**config.mk**
```make
export PLATFORM = ihp-sg13g2
export DESIGN_NAME = uart_tx_out_port_flat
export DESIGN_NICKNAME = d
export VERILOG_FILES = /design/src/rtl/uart_tx_out_port_if.sv /design/src/rtl/uart_tx_out_port.sv /design/src/flat_wrapper.sv
export SDC_FILE = /design/constraint.sdc
export NUM_CORES = 1
export LEC_CHECK = 0
export ABC_AREA = 1
export BUFFER_PORTS_ARGS = -buffer_cell sg13g2_buf_1
export CAP_MARGIN = 20
export CELL_PAD_IN_SITES_DETAIL_PLACEMENT = 1
export CELL_PAD_IN_SITES_GLOBAL_PLACEMENT = 1
export CORE_MARGIN = 20
export CORE_UTILIZATION = 42
export DETAILED_ROUTE_END_ITERATION = 12
export PLACE_DENSITY_LB_ADDON = 0.1
export SLEW_MARGIN = 20
export SYNTH_ARGS = -nofsm -noshare
export SYNTH_HDL_FRONTEND = slang
export SYNTH_SLANG_ARGS = --single-unit
```
**constraint.sdc**
```tcl
create_clock -name clock -period 1.15 [get_ports clock]
set_input_delay 0.0575 -clock clock [delete_from_list [all_inputs] [get_ports clock]]
set_output_delay 0.0575 -clock clock [all_outputs]
set_load 0.01 [all_outputs]
```
**src/rtl/uart_tx_out_port_if.sv**
```systemverilog
// Processor-side bundle for the UART output port: output word in, status word and serial line out.
// master drives OutWord; slave (the port) drives StatusWord and TxD.
interface uart_tx_out_port_if #(
  parameter int dataW = 32
);
  logic [dataW-1:0] OutWord;
  logic [dataW-1:0] StatusWord;
  logic             TxD;

  modport master (
    output OutWord,
    input  StatusWord,
    input  TxD
  );

  modport slave (
    input  OutWord,
    output StatusWord,
    output TxD
  );
endinterface

```
**src/rtl/uart_tx_out_port.sv**
```systemverilog
// Toggle-triggered byte FIFO feeding an 8N1 UART transmitter, with polled status word.
// Define UART_TX_PARITY_EN to insert an even-parity bit between data and stop.
module uart_tx_out_port #(
  parameter int dataW     = 32,
  parameter int ClkPerBit = 868,
  parameter int FifoDepth = 8
) (
  input logic                clock,
  input logic                reset,
  uart_tx_out_port_if.slave  bus
);
  localparam int CW = $clog2(FifoDepth + 1);
  localparam int PW = $clog2(FifoDepth);
  localparam int TW = $clog2(ClkPerBit);

  typedef enum logic [2:0] {
    IDLE, START, DATA, PARITY, STOP
  } state_t;

  state_t         state_q, state_d;
  logic [TW-1:0]  timer_q, timer_d;
  logic [2:0]     bit_idx_q, bit_idx_d;
  logic [7:0]     shift_q, shift_d;
  logic           txd_q, txd_d;
  logic           prev_q, prev_d;
  logic           ovf_q, ovf_d;
  logic [CW-1:0]  cnt_q, cnt_d;
  logic [PW-1:0]  wr_q, wr_d;
  logic [PW-1:0]  rd_q, rd_d;
  logic [dataW-1:0] status_q, status_d;
  logic [7:0]     mem [FifoDepth];
`ifdef UART_TX_PARITY_EN
  logic           par_q, par_d;
`endif

  logic toggle, push, pop, full, accept, drop, tick;
  logic [7:0] head;
  logic unused_hi;

  assign unused_hi = ^bus.OutWord[dataW-1:10];
  assign toggle = bus.OutWord[8];
  assign head   = mem[rd_q];
  assign tick   = (timer_q == TW'(ClkPerBit - 1));

  // FIFO bookkeeping: toggle-edge push, pop on idle, sticky overflow
  always_comb begin
    push   = (toggle != prev_q);
    pop    = (state_q == IDLE) && (cnt_q != '0);
    full   = (cnt_q == CW'(FifoDepth));
    accept = push && (!full || pop);
    drop   = push && !accept;
    prev_d = toggle;
    ovf_d  = ovf_q;
    if (drop)
      ovf_d = 1'b1;
    else if (bus.OutWord[9])
      ovf_d = 1'b0;
    wr_d = accept ? wr_q + PW'(1) : wr_q;
    rd_d = pop ? rd_q + PW'(1) : rd_q;
    cnt_d = cnt_q;
    if (accept && !pop)
      cnt_d = cnt_q + CW'(1);
    else if (pop && !accept)
      cnt_d = cnt_q - CW'(1);
  end

  // serial framer: start, 8 data bits LSB first, optional parity, stop
  always_comb begin
    state_d   = state_q;
    timer_d   = timer_q;
    bit_idx_d = bit_idx_q;
    shift_d   = shift_q;
    txd_d     = txd_q;
`ifdef UART_TX_PARITY_EN
    par_d     = par_q;
`endif
    unique case (state_q)
      IDLE: begin
        txd_d = 1'b1;
        if (pop) begin
          shift_d   = head;
`ifdef UART_TX_PARITY_EN
          par_d     = ^head;
`endif
          timer_d   = '0;
          bit_idx_d = '0;
          state_d   = START;
          txd_d     = 1'b0;
        end
      end
      START: begin
        if (tick) begin
          timer_d = '0;
          state_d = DATA;
          txd_d   = shift_q[0];
        end else begin
          timer_d = timer_q + TW'(1);
        end
      end
      DATA: begin
        if (tick) begin
          timer_d = '0;
          if (bit_idx_q == 3'd7) begin
`ifdef UART_TX_PARITY_EN
            state_d = PARITY;
            txd_d   = par_q;
`else
            state_d = STOP;
            txd_d   = 1'b1;
`endif
          end else begin
            shift_d   = shift_q >> 1;
            bit_idx_d = bit_idx_q + 3'd1;
            txd_d     = shift_q[1];
          end
        end else begin
          timer_d = timer_q + TW'(1);
        end
      end
`ifdef UART_TX_PARITY_EN
      PARITY: begin
        if (tick) begin
          timer_d = '0;
          state_d = STOP;
          txd_d   = 1'b1;
        end else begin
          timer_d = timer_q + TW'(1);
        end
      end
`endif
      STOP: begin
        if (tick) begin
          timer_d = '0;
          state_d = IDLE;
          txd_d   = 1'b1;
        end else begin
          timer_d = timer_q + TW'(1);
        end
      end
      default: begin
        state_d = IDLE;
        txd_d   = 1'b1;
      end
    endcase
  end

  // status word reflects the post-edge FIFO and framer state
  always_comb begin
    status_d       = '0;
    status_d[0]    = (cnt_d == CW'(FifoDepth));
    status_d[1]    = (cnt_d == '0);
    status_d[2]    = (state_d != IDLE);
    status_d[3]    = ovf_d;
    status_d[15:8] = 8'(cnt_d);
  end

  // FIFO storage needs no reset; the pointers define validity
  always_ff @(posedge clock) begin
    if (accept)
      mem[wr_q] <= bus.OutWord[7:0];
  end

  // state registers
  always_ff @(posedge clock or posedge reset) begin
    if (reset) begin
      state_q   <= IDLE;
      timer_q   <= '0;
      bit_idx_q <= '0;
      shift_q   <= '0;
      txd_q     <= 1'b1;
      prev_q    <= 1'b0;
      ovf_q     <= 1'b0;
      cnt_q     <= '0;
      wr_q      <= '0;
      rd_q      <= '0;
      status_q  <= dataW'(2);
`ifdef UART_TX_PARITY_EN
      par_q     <= 1'b0;
`endif
    end else begin
      state_q   <= state_d;
      timer_q   <= timer_d;
      bit_idx_q <= bit_idx_d;
      shift_q   <= shift_d;
      txd_q     <= txd_d;
      prev_q    <= prev_d;
      ovf_q     <= ovf_d;
      cnt_q     <= cnt_d;
      wr_q      <= wr_d;
      rd_q      <= rd_d;
      status_q  <= status_d;
`ifdef UART_TX_PARITY_EN
      par_q     <= par_d;
`endif
    end
  end

  assign bus.StatusWord = status_q;
  assign bus.TxD        = txd_q;
endmodule
```
**src/flat_wrapper.sv**
```systemverilog
// flat-port wrapper written by rule: the top's interface ports become plain ports
module uart_tx_out_port_flat 
#(
  parameter int dataW     = 32,
  parameter int ClkPerBit = 868,
  parameter int FifoDepth = 8
)
  (clock, reset, bus_OutWord, bus_StatusWord, bus_TxD);
  uart_tx_out_port_if #(.dataW(dataW)) bus_i ();
  input logic clock;
  input logic reset;
  input wire logic [$bits(bus_i.OutWord)-1:0] bus_OutWord;
  output wire logic [$bits(bus_i.StatusWord)-1:0] bus_StatusWord;
  output wire logic [$bits(bus_i.TxD)-1:0] bus_TxD;
  assign bus_i.OutWord = bus_OutWord;
  assign bus_StatusWord = bus_i.StatusWord;
  assign bus_TxD = bus_i.TxD;
  uart_tx_out_port #(.dataW(dataW), .ClkPerBit(ClkPerBit), .FifoDepth(FifoDepth)) u_core (.clock(clock), .reset(reset), .bus(bus_i));
endmodule
```
=== Yosys cells after proc, flatten, opt, wreduce, memory -nomap -nowiden ===
Memory sizes are Yosys's and may differ from the RTL's.
Index checks and enable logic that the tools add are counted.

* Register bits after elaboration: 45
* RAM bits: 64
* Input bits: 34
* Output and inout bits: 33
* Logic and storage cells: 79
* Memories kept: 1

{| class="wikitable"
|+ Memory list
! memory !! depth !! width !! read ports !! clocked after memory_dff !! wr ports !! line !! source
|-
| u_core.mem || 8 || 8 || 1 || 0 || 1 || uart_tx_out_port.sv:31 || <nowiki>logic [7:0] mem [FifoDepth];</nowiki>
|}

* Add/subtract/negate cells: 6
* Equality and inequality tests: 13
* Muxes and demuxes: 29
* Reduce and logical (&&, ||, !) cells: 19

{| class="wikitable"
|+ Operators with widths
! cell !! number
|-
| $mux W3 || 8
|-
| $mux W8 || 3
|-
| $mux W10 || 2
|-
| $pmux W10 S2 || 1
|-
| $pmux W8 S2 || 1
|-
| $pmux W3 S4 || 1
|-
| $add A10 B1 Y10 const B || 1
|-
| $eq A10 B10 Y1 const B || 1
|-
| $add A3 B1 Y3 const B || 3
|-
| $mux W1 || 9
|-
| $eq A4 B4 Y1 const B || 2
|-
| $mux W4 || 2
|-
| $ne A2 B1 Y1 const B || 4
|-
| $eq A3 B3 Y1 const B || 2
|-
| $pmux W3 S2 || 1
|-
| $logic_and A1 B1 Y1 || 5
|-
| $add A4 B1 Y4 const B || 1
|-
| $logic_not A4 Y1 || 1
|-
| $pmux W1 S4 || 1
|-
| $reduce_and A4 Y1 || 1
|-
| $reduce_bool A2 Y1 || 2
|-
| $reduce_bool A4 Y1 || 1
|-
| $sub A4 B1 Y4 const B || 1
|-
| $eq A3 B1 Y1 const B || 1
|-
| 10 further kinds || 12
|}

=== Logic depth before layout (Yosys ltp) ===
Gate-level depths: netlist of run 1.

* Depth in word-level cells: 9
* Depth in mapped cells: 13
* Mapped depth without buffers: 11

=== Least setup slack after synthesis of run 1 ===
No wires, ideal clock.

* Path kind: reg-to-reg
* From: register u_core.state_q[1]
* To: memory u_core.mem[3][7]
* Setup time: 0.125 ns
* Arrival time: 1.077 ns
* Data required time: 1.025 ns
* Slack: -0.052 ns
* Cell stages (with the launch flop): 14
* Clock period less this slack: 1.202 ns
* Path through: dfrbpq_1 > nor2_2 > nand2b_2 > buf_8 > nor2b_2 > nor2b_2 > buf_8 > inv_8 > nor2_2 > nand3_1 > buf_4 > buf_16 > nand2_1 > o21ai_1

* Word-level cells in the longest chain between the ends: 6

{| class="wikitable"
|+ RTL lines
! what !! line !! source
|-
| start: declaration || uart_tx_out_port.sv:20 || <nowiki>state_t state_q, state_d;</nowiki>
|-
| start signal: assignment || uart_tx_out_port.sv:181 || <nowiki>state_q <= state_d;</nowiki>
|-
| $logic_not A3 Y1 || uart_tx_out_port.sv:48 || <nowiki>pop = (state_q == IDLE) && (cnt_q != '0);</nowiki>
|-
| $logic_and A1 B1 Y1 || uart_tx_out_port.sv:48 ||
|-
| $logic_or A1 B1 Y1 || uart_tx_out_port.sv:50 || <nowiki>accept = push && (!full || pop);</nowiki>
|-
| $logic_and A1 B1 Y1 || uart_tx_out_port.sv:50 ||
|-
| $mux W1 || uart_tx_out_port.sv:159 || <nowiki>if (accept)</nowiki>
|-
| $mux W1 (implied by the code) || uart_tx_out_port.sv:160 || <nowiki>mem[wr_q] <= bus.OutWord[7:0];</nowiki>
|-
| end: declaration || uart_tx_out_port.sv:31 ||
|}

Every way passes these cells.

=== Worst setup path in the final report of run 1 ===
* From: register u_core.state_q[1]
* To: memory u_core.mem[1][5]

The elaborated chain is that of the path after synthesis.

==> impl_metrics.py, run 1 <==
metrics = {
    "pwr": {
        "vdd.ir_drop.worst_uv": 10400,
        "comb_power_share_pct": 19.5,
        "p_per_area_nw_per_um2": 1030,
        "p_switching_uw": 2750,
        "seq_power_share_pct": 55.0,
        "p_sw_share_pct": 22.1,
        "p_clk_share_pct": 25.5,
        "cellLeakagePower_uw": 0.630,
        "p_int_uw": 9690,
    },
    "timing": {
        "maxSlewHeadroom_pct": 91.4,
        "setup_viol": 79,
        "slew_violations": 0,
        "finalSetupTns_ns": -8.38,
        "hold_violations": 0,
        "finalHoldWorstSlack_ns": 0.0681,
        "post-route-period-util_pct": 117,
        "finalCriticalPeriod_ns": 1.34,
        "rsz0062_at_grt": "true",
        "drv_fanout": 1,
        "timing.fmax_mhz": 744,
        "setup_slack_ns": -0.195,
        "worst_pin_slew_ns": 0.215,
        "fin_worst_skew_ns": 0.0136,
    },
    "logic_synthesis": {
        "avgSynthCellArea_sq_um": 15.6,
        "ys_ff_latch": 104,
        "synthesis.area_sq_um": 9570,
        "yosysUniqueCellTypes": 35,
        "netlist_instances": 612,
        "synth_flop_cell": "dfrbpq_1",
        "ys_warn_count": 1,
        "ys_seq_area_share_pct": 53.2,
    },
    "cts": {
        "insertion_delay_ns": 0.31,
        "tritoncts": "done",
        "cts.clk_slew.worst_paths_ns": 0.03,
        "numCtsBuffers": 17,
        "root_buffer": "buf_8",
        "cts_buffer_depth": 2,
        "clock-sinks": 104,
        "cts-htree-levels": 4,
    },
    "setup_path": {
        "critPathKind": "reg -> reg",
        "cp_max_fo": 6,
        "critPathArrivalTime_ns": 1.51,
        "setup.worst_path.start_class": "flip-flop",
        "path_cells": "nor2_2 -> nand2b_2 -> nor2b_2 -> nor2b_2 -> inv_8 -> nor2_2 -> buf_2 -> nand3_1 -> buf_8 -> buf_2 -> o21ai_1",
        "cp-end-kind": "flip-flop",
        "critical-path-slowest-cell": "dfrbpq_2",
        "cpPeakStageDelay_ns": 0.19,
        "required_ns": 1.32,
    },
    "final_layout": {
        "diodes": 0,
        "drive_gt1_share_pct": 17.9,
        "areaGrowthSynthToFinish_pct": 26.8,
        "fin_cells": 815,
        "utilization_pct": 54.6,
        "fillers": 1499,
        "nets": 843,
    },
    "floorplanning": {
        "core-area_sq_um": 22200,
        "rows": 39,
        "die_area_sq_um": 36500,
        "taps": 0,
        "die_height_microns": 191,
        "die_w_microns": 191,
        "start_util_pct": 43.1,
        "io_pins": 67,
    },
    "flow_run": {
        "cap_violations": 0,
    },
    "grt": {
        "antenna_found_initial": 0,
        "grt_pass1_wl_microns": 31000,
        "grt_pass1_vias": 4686,
        "grt_max_degree": 17,
        "grt_overflow": 0,
        "track_usage_pct": 7.50,
    },
    "placed_design": {
        "place_inst": 768,
        "port_buffers": 20,
        "place.gp.congestion": 0.549,
        "hpwlAfterDp_microns": 14900,
    },
    "route": {
        "vias_per_cell": 5.50,
        "vias": 4485,
        "wire_per_inst_microns": 24.7,
        "drt_pass1_iterations": 4,
        "drc_errors": 0,
        "drt_wl_total_microns": 20100,
        "drt_iter0_drc": 250,
        "ant_nets": 0,
    },
    "status": {
        "status": "finished with violations",
        "violations": "fanout limit, setup timing",
    },
    "hold_path": {
        "hp-class": "in -> async",
    },
}
-- path summary, 6_finish.rpt --
kind / start / end / slack (ns) / depth (start not counted)
worst max-delay path: u_core.state_q[1] / u_core.mem[1][5] / -0.19 / 11
worst min-delay path: reset / u_core.bit_idx_q[2] / 0.07 / 2
worst max register to register: u_core.state_q[1] / u_core.mem[1][5] / -0.19 / 11
worst min register to register: u_core.mem[5][1] / u_core.mem[5][1] / 0.28 / 2
max in group asynchronous: reset / u_core.rd_q[1] / 0.78 / 4
min in group clock: bus_OutWord[7] / u_core.mem[7][7] / 0.07 / 3
-- routing by layer --
metal	track usage, %	wire length, microns	vias to the layer above
Metal3	11.3	8350	74
Metal4	0	633	0
Metal1	-	-	2363
Metal5	0	0	-
Metal2	19.7	11200	2048
-- cells by family (layout without fill, tap and decap cells) --
group | Yosys count | after routing | synth area share (%)
buf+inv | 99 | 216 | 9.67
mux | 1 | 1 | 0.190
compound gates | 112 | 112 | 10.8
other cells | 2 | 88 | 0.152
xor+xnor | 7 | 7 | 1.06
flops | 104 | 104 | 53.2
simple gates | 287 | 287 | 24.9
-- power groups by stage --
stage               clock, uW  combinational [uW]  sequential, uW
floorplan                   0                1540            6770
global placement            0                2050            6850
detailed placement          0                2150            6870
CTS                      3230                2280            6840
global route             3370                2710            6930
finish                   3180                2420            6840
-- area by class of cell --
class / instances / area, sq um / area share (%)
repair buffers: 146 / 1640 / 13.5
flip-flops and latches: 104 / 5110 / 42.1
clock inverters: 8 / 43.5 / 0.359
multi-input cells: 407 / 3670 / 30.2
inverters: 45 / 283 / 2.33
clock buffers: 17 / 749 / 6.18
tie cells: 88 / 639 / 5.26
-- through the flow --
step / power [uW] / setup slack, ns / area [sq um]
final: 12400 / -0.195 / 12100
after global placement: 8900 / -0.100 / 10800
after detailed placement: 9020 / -0.155 / 10800
after CTS: 12300 / -0.136 / 11900
after global routing: 13000 / -0.329 / 12100
after floorplan: 8310 / -0.0430 / 10200
-- cell usage after synthesis, types with 3 or more instances --
cell | n | area, sq um
buf_2 | 7 | 63.5
buf_16 | 4 | 181
xnor2_1 | 6 | 87.1
nand2b_1 | 31 | 281
a22oi_1 | 3 | 32.5
nand2_2 | 5 | 54.4
nand2_1 | 130 | 943
inv_1 | 38 | 207
nor2_2 | 5 | 54.4
inv_2 | 6 | 43.5
o21ai_1 | 81 | 735
and2_1 | 7 | 63.5
nand3b_1 | 3 | 38.1
buf_1 | 33 | 240
nor2b_1 | 5 | 45.4
buf_4 | 7 | 102
buf_8 | 3 | 70.8
nand3_1 | 52 | 472
nor2_1 | 29 | 210
a21oi_1 | 26 | 236
dfrbpq_1 | 104 | 5090
nor3_1 | 10 | 90.7
-- state kept, by name, indices dropped and copies added (netlist names) --
| name | flops |
|---|---|
| u_core.shift_q | 8 |
| u_core.bus.TxD | 1 |
| u_core.mem | 64 |
| u_core.timer_q | 10 |
| u_core.prev_q | 1 |
| u_core.state_q | 3 |
| u_core.bit_idx_q | 3 |
| u_core.cnt_q | 4 |
| u_core.wr_q | 3 |
| u_core.rd_q | 3 |
| u_core.bus.StatusWord | 4 |
-- layout by cell type, fill, tap and decap left out, types with 3 or more instances in the layout --
master	count
nor2b_1	5
o21ai_1	81
a22oi_1	3
nand3b_1	3
buf_2	22
nor2_2	12
nor3_2	5
nor3_1	6
buf_1	80
a21oi_1	25
buf_8	22
tielo	24
buf_16	17
xnor2_1	6
nand2_1	111
tiehi	64
nor2_1	22
nand3_1	52
dfrbpq_1	96
and2_1	7
buf_4	20
inv_2	8
nand2_2	24
dfrbpq_2	8
nand2b_1	31
inv_1	42
-- timing repair --
action | in CTS | in global routing
hold buffers | 2 | 0
resized for setup | 29 | 50
hold endpoints to repair | 2 | 0
pin swaps | 5 | 13
setup buffers | 10 | 15
endpoints found under the setup margin | 85 | 96
-- worst max-delay path, delay by kind of cell (launching register included) --
family	cells	cell delay, ns
AOI/OAI and AO/OA	1	0.08
DFF	1	0.19
and+or+nand+nor	6	0.56
buffers and inverters	4	0.35
Note: power is estimated with default switching activity, not from simulation.
==> run 2: changes to the inputs <==
--- a/config.mk
+++ b/config.mk
@@ -6,13 +6,13 @@
 export NUM_CORES = 1
 export LEC_CHECK = 0
 export ABC_AREA = 1
-export BUFFER_PORTS_ARGS = -buffer_cell sg13g2_buf_1
 export CAP_MARGIN = 20
 export CELL_PAD_IN_SITES_DETAIL_PLACEMENT = 1
 export CELL_PAD_IN_SITES_GLOBAL_PLACEMENT = 1
 export CORE_MARGIN = 20
-export CORE_UTILIZATION = 42
+export CORE_UTILIZATION = 45
 export DETAILED_ROUTE_END_ITERATION = 12
+export DONT_BUFFER_PORTS = 1
 export PLACE_DENSITY_LB_ADDON = 0.1
 export SLEW_MARGIN = 20
 export SYNTH_ARGS = -nofsm -noshare
==> run 2 against run 1 <==
The run still ends with fanout limit, setup timing unresolved. Flip-flop and latch count unchanged. Via count up 0.87%. Sequential power up 0.7%. Clock power up 3%. Register-to-register slack better by 0.06 ns. First-iteration DRC count up 3.2%. Final area up 2.7%. Final cell count up 0.74%.
==> impl_metrics.py, run 2 (synthesized netlist as in run 1, its figures left out) <==
metrics = {
    "timing": {
        "slew_violations": 0,
        "setup_slack_ns": -0.137,
        "timing.fmax_mhz": 777,
        "rsz0062_at_grt": "true",
        "drv_fanout": 1,
        "maxSlewHeadroom_pct": 90.1,
        "hold_violations": 0,
        "finalCriticalPeriod_ns": 1.29,
        "fin_worst_skew_ns": 0.00839,
        "worst_pin_slew_ns": 0.247,
        "post-route-period-util_pct": 112,
        "setup_viol": 79,
    },
    "final_layout": {
        "fillers": 1344,
        "nets": 842,
        "final_design_area_no_fill_sq_um": 12500,
        "largest_register_ffs": 64,
        "diodes": 0,
        "areaGrowthSynthToFinish_pct": 30.1,
        "largest-register": "u_core.mem",
        "top_regs": "u_core.mem: 64 flops, u_core.timer_q: 10 flops, u_core.shift_q: 8 flops",
        "drive_gt1_share_pct": 20.8,
        "final_cell_mix": "dfrbpq_1 (97), nand2_1 (90), buf_1 (88)",
        "layout_commonest_cell": "dfrbpq_1",
    },
    "grt": {
        "use_metal2_pct": 22.4,
        "antenna_found_initial": 0,
        "grt_max_degree": 17,
        "top_usage_layer": "Metal2",
        "metal3_usage_pct": 12.1,
        "use_metal4_pct": 0,
        "track_usage_pct": 8.33,
        "grt_pass1_vias": 4776,
        "grt_pass1_wl_microns": 32400,
        "grt_overflow": 0,
    },
    "floorplanning": {
        "io_pins": 67,
        "rows": 37,
        "core-area_sq_um": 20300,
        "die_w_microns": 186,
        "die_area_sq_um": 34500,
        "start_util_pct": 47.1,
        "taps": 0,
        "die_height_microns": 186,
    },
    "cts": {
        "root_buffer": "buf_8",
        "cts-htree-levels": 4,
        "clock-sinks": 104,
        "insertion_delay_ns": 0.30,
        "cts_buffer_depth": 2,
        "tritoncts": "done",
        "cts.clk_slew.worst_paths_ns": 0.03,
        "numCtsBuffers": 17,
    },
    "setup_path": {
        "cpPeakStageDelay_ns": 0.19,
        "cp-end-kind": "flip-flop",
        "r2r-start": "u_core.prev_q",
        "cp_num_buf_inv": 3,
        "critPathArrivalTime_ns": 1.46,
        "required_ns": 1.32,
        "path_cells": "xor2_1 -> nor2b_2 -> buf_8 -> buf_1 -> nand3_1 -> buf_1 -> nand2_2 -> xnor2_1 -> nand3_1",
        "critical-path-slowest-cell": "dfrbpq_1",
        "critical-path-top-delay-family": "simple AND/OR/NAND/NOR gates",
        "cp_max_fo": 5,
        "ff2ff_path_depth": 9,
        "reg2reg_to": "u_core.bus.StatusWord[1]",
        "rrSetupSlack_ns": -0.14,
        "setup.worst_path.start_class": "flip-flop",
        "critPathKind": "reg -> reg",
    },
    "placed_design": {
        "port_buffers": 0,
        "place.gp.congestion": 0.487,
        "placed_area_sq_um": 10700,
        "hpwlAfterDp_microns": 15700,
    },
    "pwr": {
        "vdd.ir_drop.worst_uv": 14600,
        "p_per_area_nw_per_um2": 1020,
        "p_total_uw": 12800,
        "cellLeakagePower_uw": 0.492,
    },
    "route": {
        "drt_pass1_iterations": 4,
        "drc_errors": 0,
        "wl_metal4_microns": 578,
        "drt_iter0_drc": 258,
        "wire_per_inst_microns": 26.0,
        "vias_per_cell": 5.51,
        "wl_metal2_microns": 12400,
        "ant_nets": 0,
        "wl_metal3_microns": 8330,
        "vias": 4524,
        "drt_wl_total_microns": 21400,
    },
    "status": {
        "violations": "fanout limit, setup timing",
        "status": "finished with violations",
    },
    "hold_path": {
        "hp-class": "in -> reg",
        "hold_depth": 2,
        "hold_start": "bus_OutWord[7]",
        "hold_end": "u_core.mem[5][7]",
    },
    "flow_run": {
        "cap_violations": 0,
    },
}
-- run 2: power by group --
group / switching (uW) / internal, uW / total, uW
Sequential: 460 / 6430 / 6890
Clock: 1110 / 2170 / 3290
Combinational: 1340 / 1240 / 2580
Total: 2910 / 9850 / 12800
-- run 2: per-stage QoR --
step	std cells	TNS (ns)	worst slack [ns]	utilization, %	hold WS [ns]
after global routing	821	-11.62	-0.212	61.2	0.0298
after floorplan	698	-1.30	-0.0430	-	0.0897
after CTS	807	-3.06	-0.0921	59.1	0.0244
after detailed placement	758	-7.41	-0.189	52.6	0.0946
final	821	-4.45	-0.137	61.2	0.0368
after global placement	758	-4.56	-0.123	52.6	0.0947
-- run 2: how the worst max path moves through the flow --
stage | slack [ns] | endpoint | depth (start not counted) | from
3_5_place_dp | -0.19 | u_core.bus.StatusWord[1] | 8 | u_core.prev_q
2_1_floorplan | -0.04 | u_core.mem[3][7] | 13 | u_core.state_q[1]
5_1_grt | -0.21 | u_core.mem[7][1] | 8 | u_core.prev_q
3_3_place_gp | -0.12 | u_core.mem[5][4] | 11 | u_core.state_q[1]
4_1_cts | -0.09 | u_core.mem[5][0] | 9 | u_core.prev_q
6_report | -0.14 | u_core.bus.StatusWord[1] | 9 | u_core.prev_q
-- run 2: area by class of cell --
cell class,count,area [sq um],area share (%)
Clock buffer,24,800,6.42
Tie cell,88,639,5.13
Multi-Input combinational cell,407,3780,30.4
Timing Repair Buffer,145,1800,14.5
Sequential cell,104,5110,41.0
Clock inverter,8,43.5,0.350
Inverter,45,281,2.26
-- run 2: timing repair --
item | 4_1_cts | 5_1_grt
pin swaps | 17 | 24
setup buffers | 15 | 19
hold buffers | 2 | 0
hold endpoints to repair | 2 | 0
resized for setup | 55 | 55
endpoints found under the setup margin | 86 | 92
-- run 2: per-layer routing --
| metal | share of wire [%] | vias up |
|---|---|---|
| Metal5 | 0 | - |
| Metal3 | 39 | 78 |
| Metal1 | - | 2385 |
| Metal4 | 2.7 | 0 |
| Metal2 | 58 | 2061 |
-- run 2: worst register-to-register path, stage by stage, from the launching register on --
cell and delay, ns:
dfrbpq_1 0.19, xor2_1 0.14, nor2b_2 0.15, buf_8 0.10, buf_1 0.08, nand3_1 0.14
buf_1 0.12, nand2_2 0.05, xnor2_1 0.09, nand3_1 0.11
==> run 3: changes to the inputs <==
--- a/config.mk
+++ b/config.mk
@@ -14,6 +14,7 @@
 export DETAILED_ROUTE_END_ITERATION = 12
 export DONT_BUFFER_PORTS = 1
 export PLACE_DENSITY_LB_ADDON = 0.1
+export SKIP_CTS_REPAIR_TIMING = 1
 export SLEW_MARGIN = 20
 export SYNTH_ARGS = -nofsm -noshare
 export SYNTH_HDL_FRONTEND = slang
==> run 3 against run 2 <==
The flow still finishes with violations (fanout limit, setup timing). Via count is 2.8% lower. Clock power about the same. First-iteration DRC count is 28% lower. Utilization down 1.6 points. Final cell count fell by 1.2%. Non-clock buffer count shrank 10. Register-to-register slack worse by 0.02 ns. Worst hold slack lost 0.0020 ns. Clock-buffer cell count stayed put. Routed wire length down 3.9%. Sequential share of layout area up 1.1 points. Combinational power fell by 5%. Critical path type unchanged. Critical endpoint unchanged.
==> impl_metrics.py, run 3 (synthesized netlist as in run 1, its figures left out) <==
metrics = {
    "final_layout": {
        "final_cell_mix": "nand2_1 (105), dfrbpq_1 (98), buf_1 (85)",
        "fin_cells": 811,
        "areaGrowthSynthToFinish_pct": 26.8,
        "nets": 832,
        "fillers": 1365,
        "layout_commonest_cell": "nand2_1",
        "diodes": 0,
        "largest_register_ffs": 64,
        "largest-register": "u_core.mem",
        "utilization_pct": 59.7,
        "top_regs": "u_core.mem: 64 flops, u_core.timer_q: 10 flops, u_core.shift_q: 8 flops",
        "drive_gt1_share_pct": 16.9,
    },
    "setup_path": {
        "critPathLaunch": "u_core.prev_q",
        "critPathArrivalTime_ns": 1.48,
        "required_ns": 1.32,
        "critPathKind": "reg -> reg",
        "setup.worst_path.start_class": "flip-flop",
        "cp_max_fo": 3,
        "r2r-start": "u_core.prev_q",
        "cp-end-kind": "flip-flop",
    },
    "floorplanning": {
        "io_pins": 67,
        "core-area_sq_um": 20300,
        "die_w_microns": 186,
        "rows": 37,
        "die_area_sq_um": 34500,
        "start_util_pct": 47.1,
        "taps": 0,
        "die_height_microns": 186,
    },
    "timing": {
        "setup_slack_ns": -0.160,
        "hold_violations": 0,
        "worst_pin_slew_ns": 0.257,
        "drv_fanout": 1,
        "setup_viol": 79,
        "maxSlewHeadroom_pct": 89.7,
        "fin_worst_skew_ns": 0.00507,
        "slew_violations": 0,
        "rsz0062_at_grt": "true",
        "post-route-period-util_pct": 114,
        "timing.fmax_mhz": 764,
        "finalCriticalPeriod_ns": 1.31,
    },
    "route": {
        "wl_metal4_microns": 422,
        "drc_errors": 0,
        "vias_per_cell": 5.42,
        "drt_wl_total_microns": 20500,
        "drt_pass1_iterations": 4,
        "wl_metal3_microns": 8100,
        "routed.top_layer": "Metal4",
        "wire_per_inst_microns": 25.3,
        "wl_metal2_microns": 12000,
        "ant_nets": 0,
        "vias": 4399,
        "drt_iter0_drc": 187,
    },
    "placed_design": {
        "place_inst": 758,
        "port_buffers": 0,
        "place.gp.congestion": 0.487,
        "hpwlAfterDp_microns": 15700,
    },
    "cts": {
        "cts-htree-levels": 4,
        "root_buffer": "buf_8",
        "cts.clk_slew.worst_paths_ns": 0.03,
        "insertion_delay_ns": 0.30,
        "numCtsBuffers": 17,
        "clock-sinks": 104,
        "tritoncts": "done",
        "cts_buffer_depth": 2,
    },
    "hold_path": {
        "hold_start": "bus_OutWord[7]",
        "hp-class": "in -> reg",
    },
    "status": {
        "status": "finished with violations",
        "violations": "fanout limit, setup timing",
    },
    "pwr": {
        "vdd.ir_drop.worst_uv": 15600,
        "p_total_uw": 12600,
        "cellLeakagePower_uw": 0.506,
        "p_per_area_nw_per_um2": 1040,
    },
    "grt": {
        "grt_pass1_vias": 4666,
        "grt_max_degree": 17,
        "grt_overflow": 0,
        "antenna_found_initial": 0,
        "grt_pass1_wl_microns": 31500,
        "track_usage_pct": 8.11,
    },
    "flow_run": {
        "cap_violations": 0,
    },
}
-- run 3: cell count changes in the layout (fill, tap and decap cells not counted), moves of 3 or more --
cell     before  now
buf_1        88   85
buf_8        23   20
nand2_1      90  105
nand2_2      45   30
nor2_1       20   24
nor2_2       14   10
-- run 3: area by class of cell --
cell class	instances	area, sq um	share of cell area (%)
clock buffer	24	800	6.59
clock inverter	8	43.5	0.359
inverter	45	274	2.26
multi-input combinational	407	3680	30.3
sequential	104	5110	42.1
tie	88	639	5.26
timing repair buffer	135	1600	13.2
-- run 3: worst max-delay path, cell delays in order, from the launching register on --
cell and delay, ns:
dfrbpq_2 0.19, xor2_1 0.14, nor2b_2 0.24, buf_2 0.14, nand3_1 0.11, buf_1 0.10, nor2_2 0.06, nand2_2 0.05
nand2_2 0.05, nand3_1 0.09
-- run 3: worst paths after layout --
kind | end | slack, ns | depth (start not counted)
worst max-delay path | u_core.bus.StatusWord[1] | -0.16 | 9
worst min-delay path | u_core.mem[5][7] | 0.03 | 2
worst max register to register | u_core.bus.StatusWord[1] | -0.16 | 9
worst min register to register | u_core.mem[4][2] | 0.29 | 2
max in group asynchronous | u_core.rd_q[2] | 0.77 | 2
min in group asynchronous | u_core.shift_q[1] | 0.08 | 1
-- run 3: per-stage QoR --
stage | cell area, sq um | setup slack (ns) | hold slack, ns | TNS [ns]
after global placement | 10700 | -0.123 | 0.0947 | -4.56
after floorplan | 10200 | -0.0430 | 0.0897 | -1.30
after detailed placement | 10700 | -0.189 | 0.0946 | -7.41
after CTS | 11500 | -0.211 | -0.231 | -8.93
final | 12100 | -0.160 | 0.0348 | -6.62
after global routing | 12100 | -0.259 | 0.0299 | -14.52
-- run 3: power by group --
| part | switching, uW | internal (uW) |
|---|---|---|
| Clock | 1100 | 2170 |
| Sequential | 438 | 6430 |
| Combinational | 1280 | 1160 |
-- run 3: metal layers --
metal | track usage, % | vias to the layer above
Metal2 | 21.7 | 1970
Metal1 | - | 2356
Metal5 | 0 | -
Metal4 | 0.0788 | 0
Metal3 | 11.8 | 73
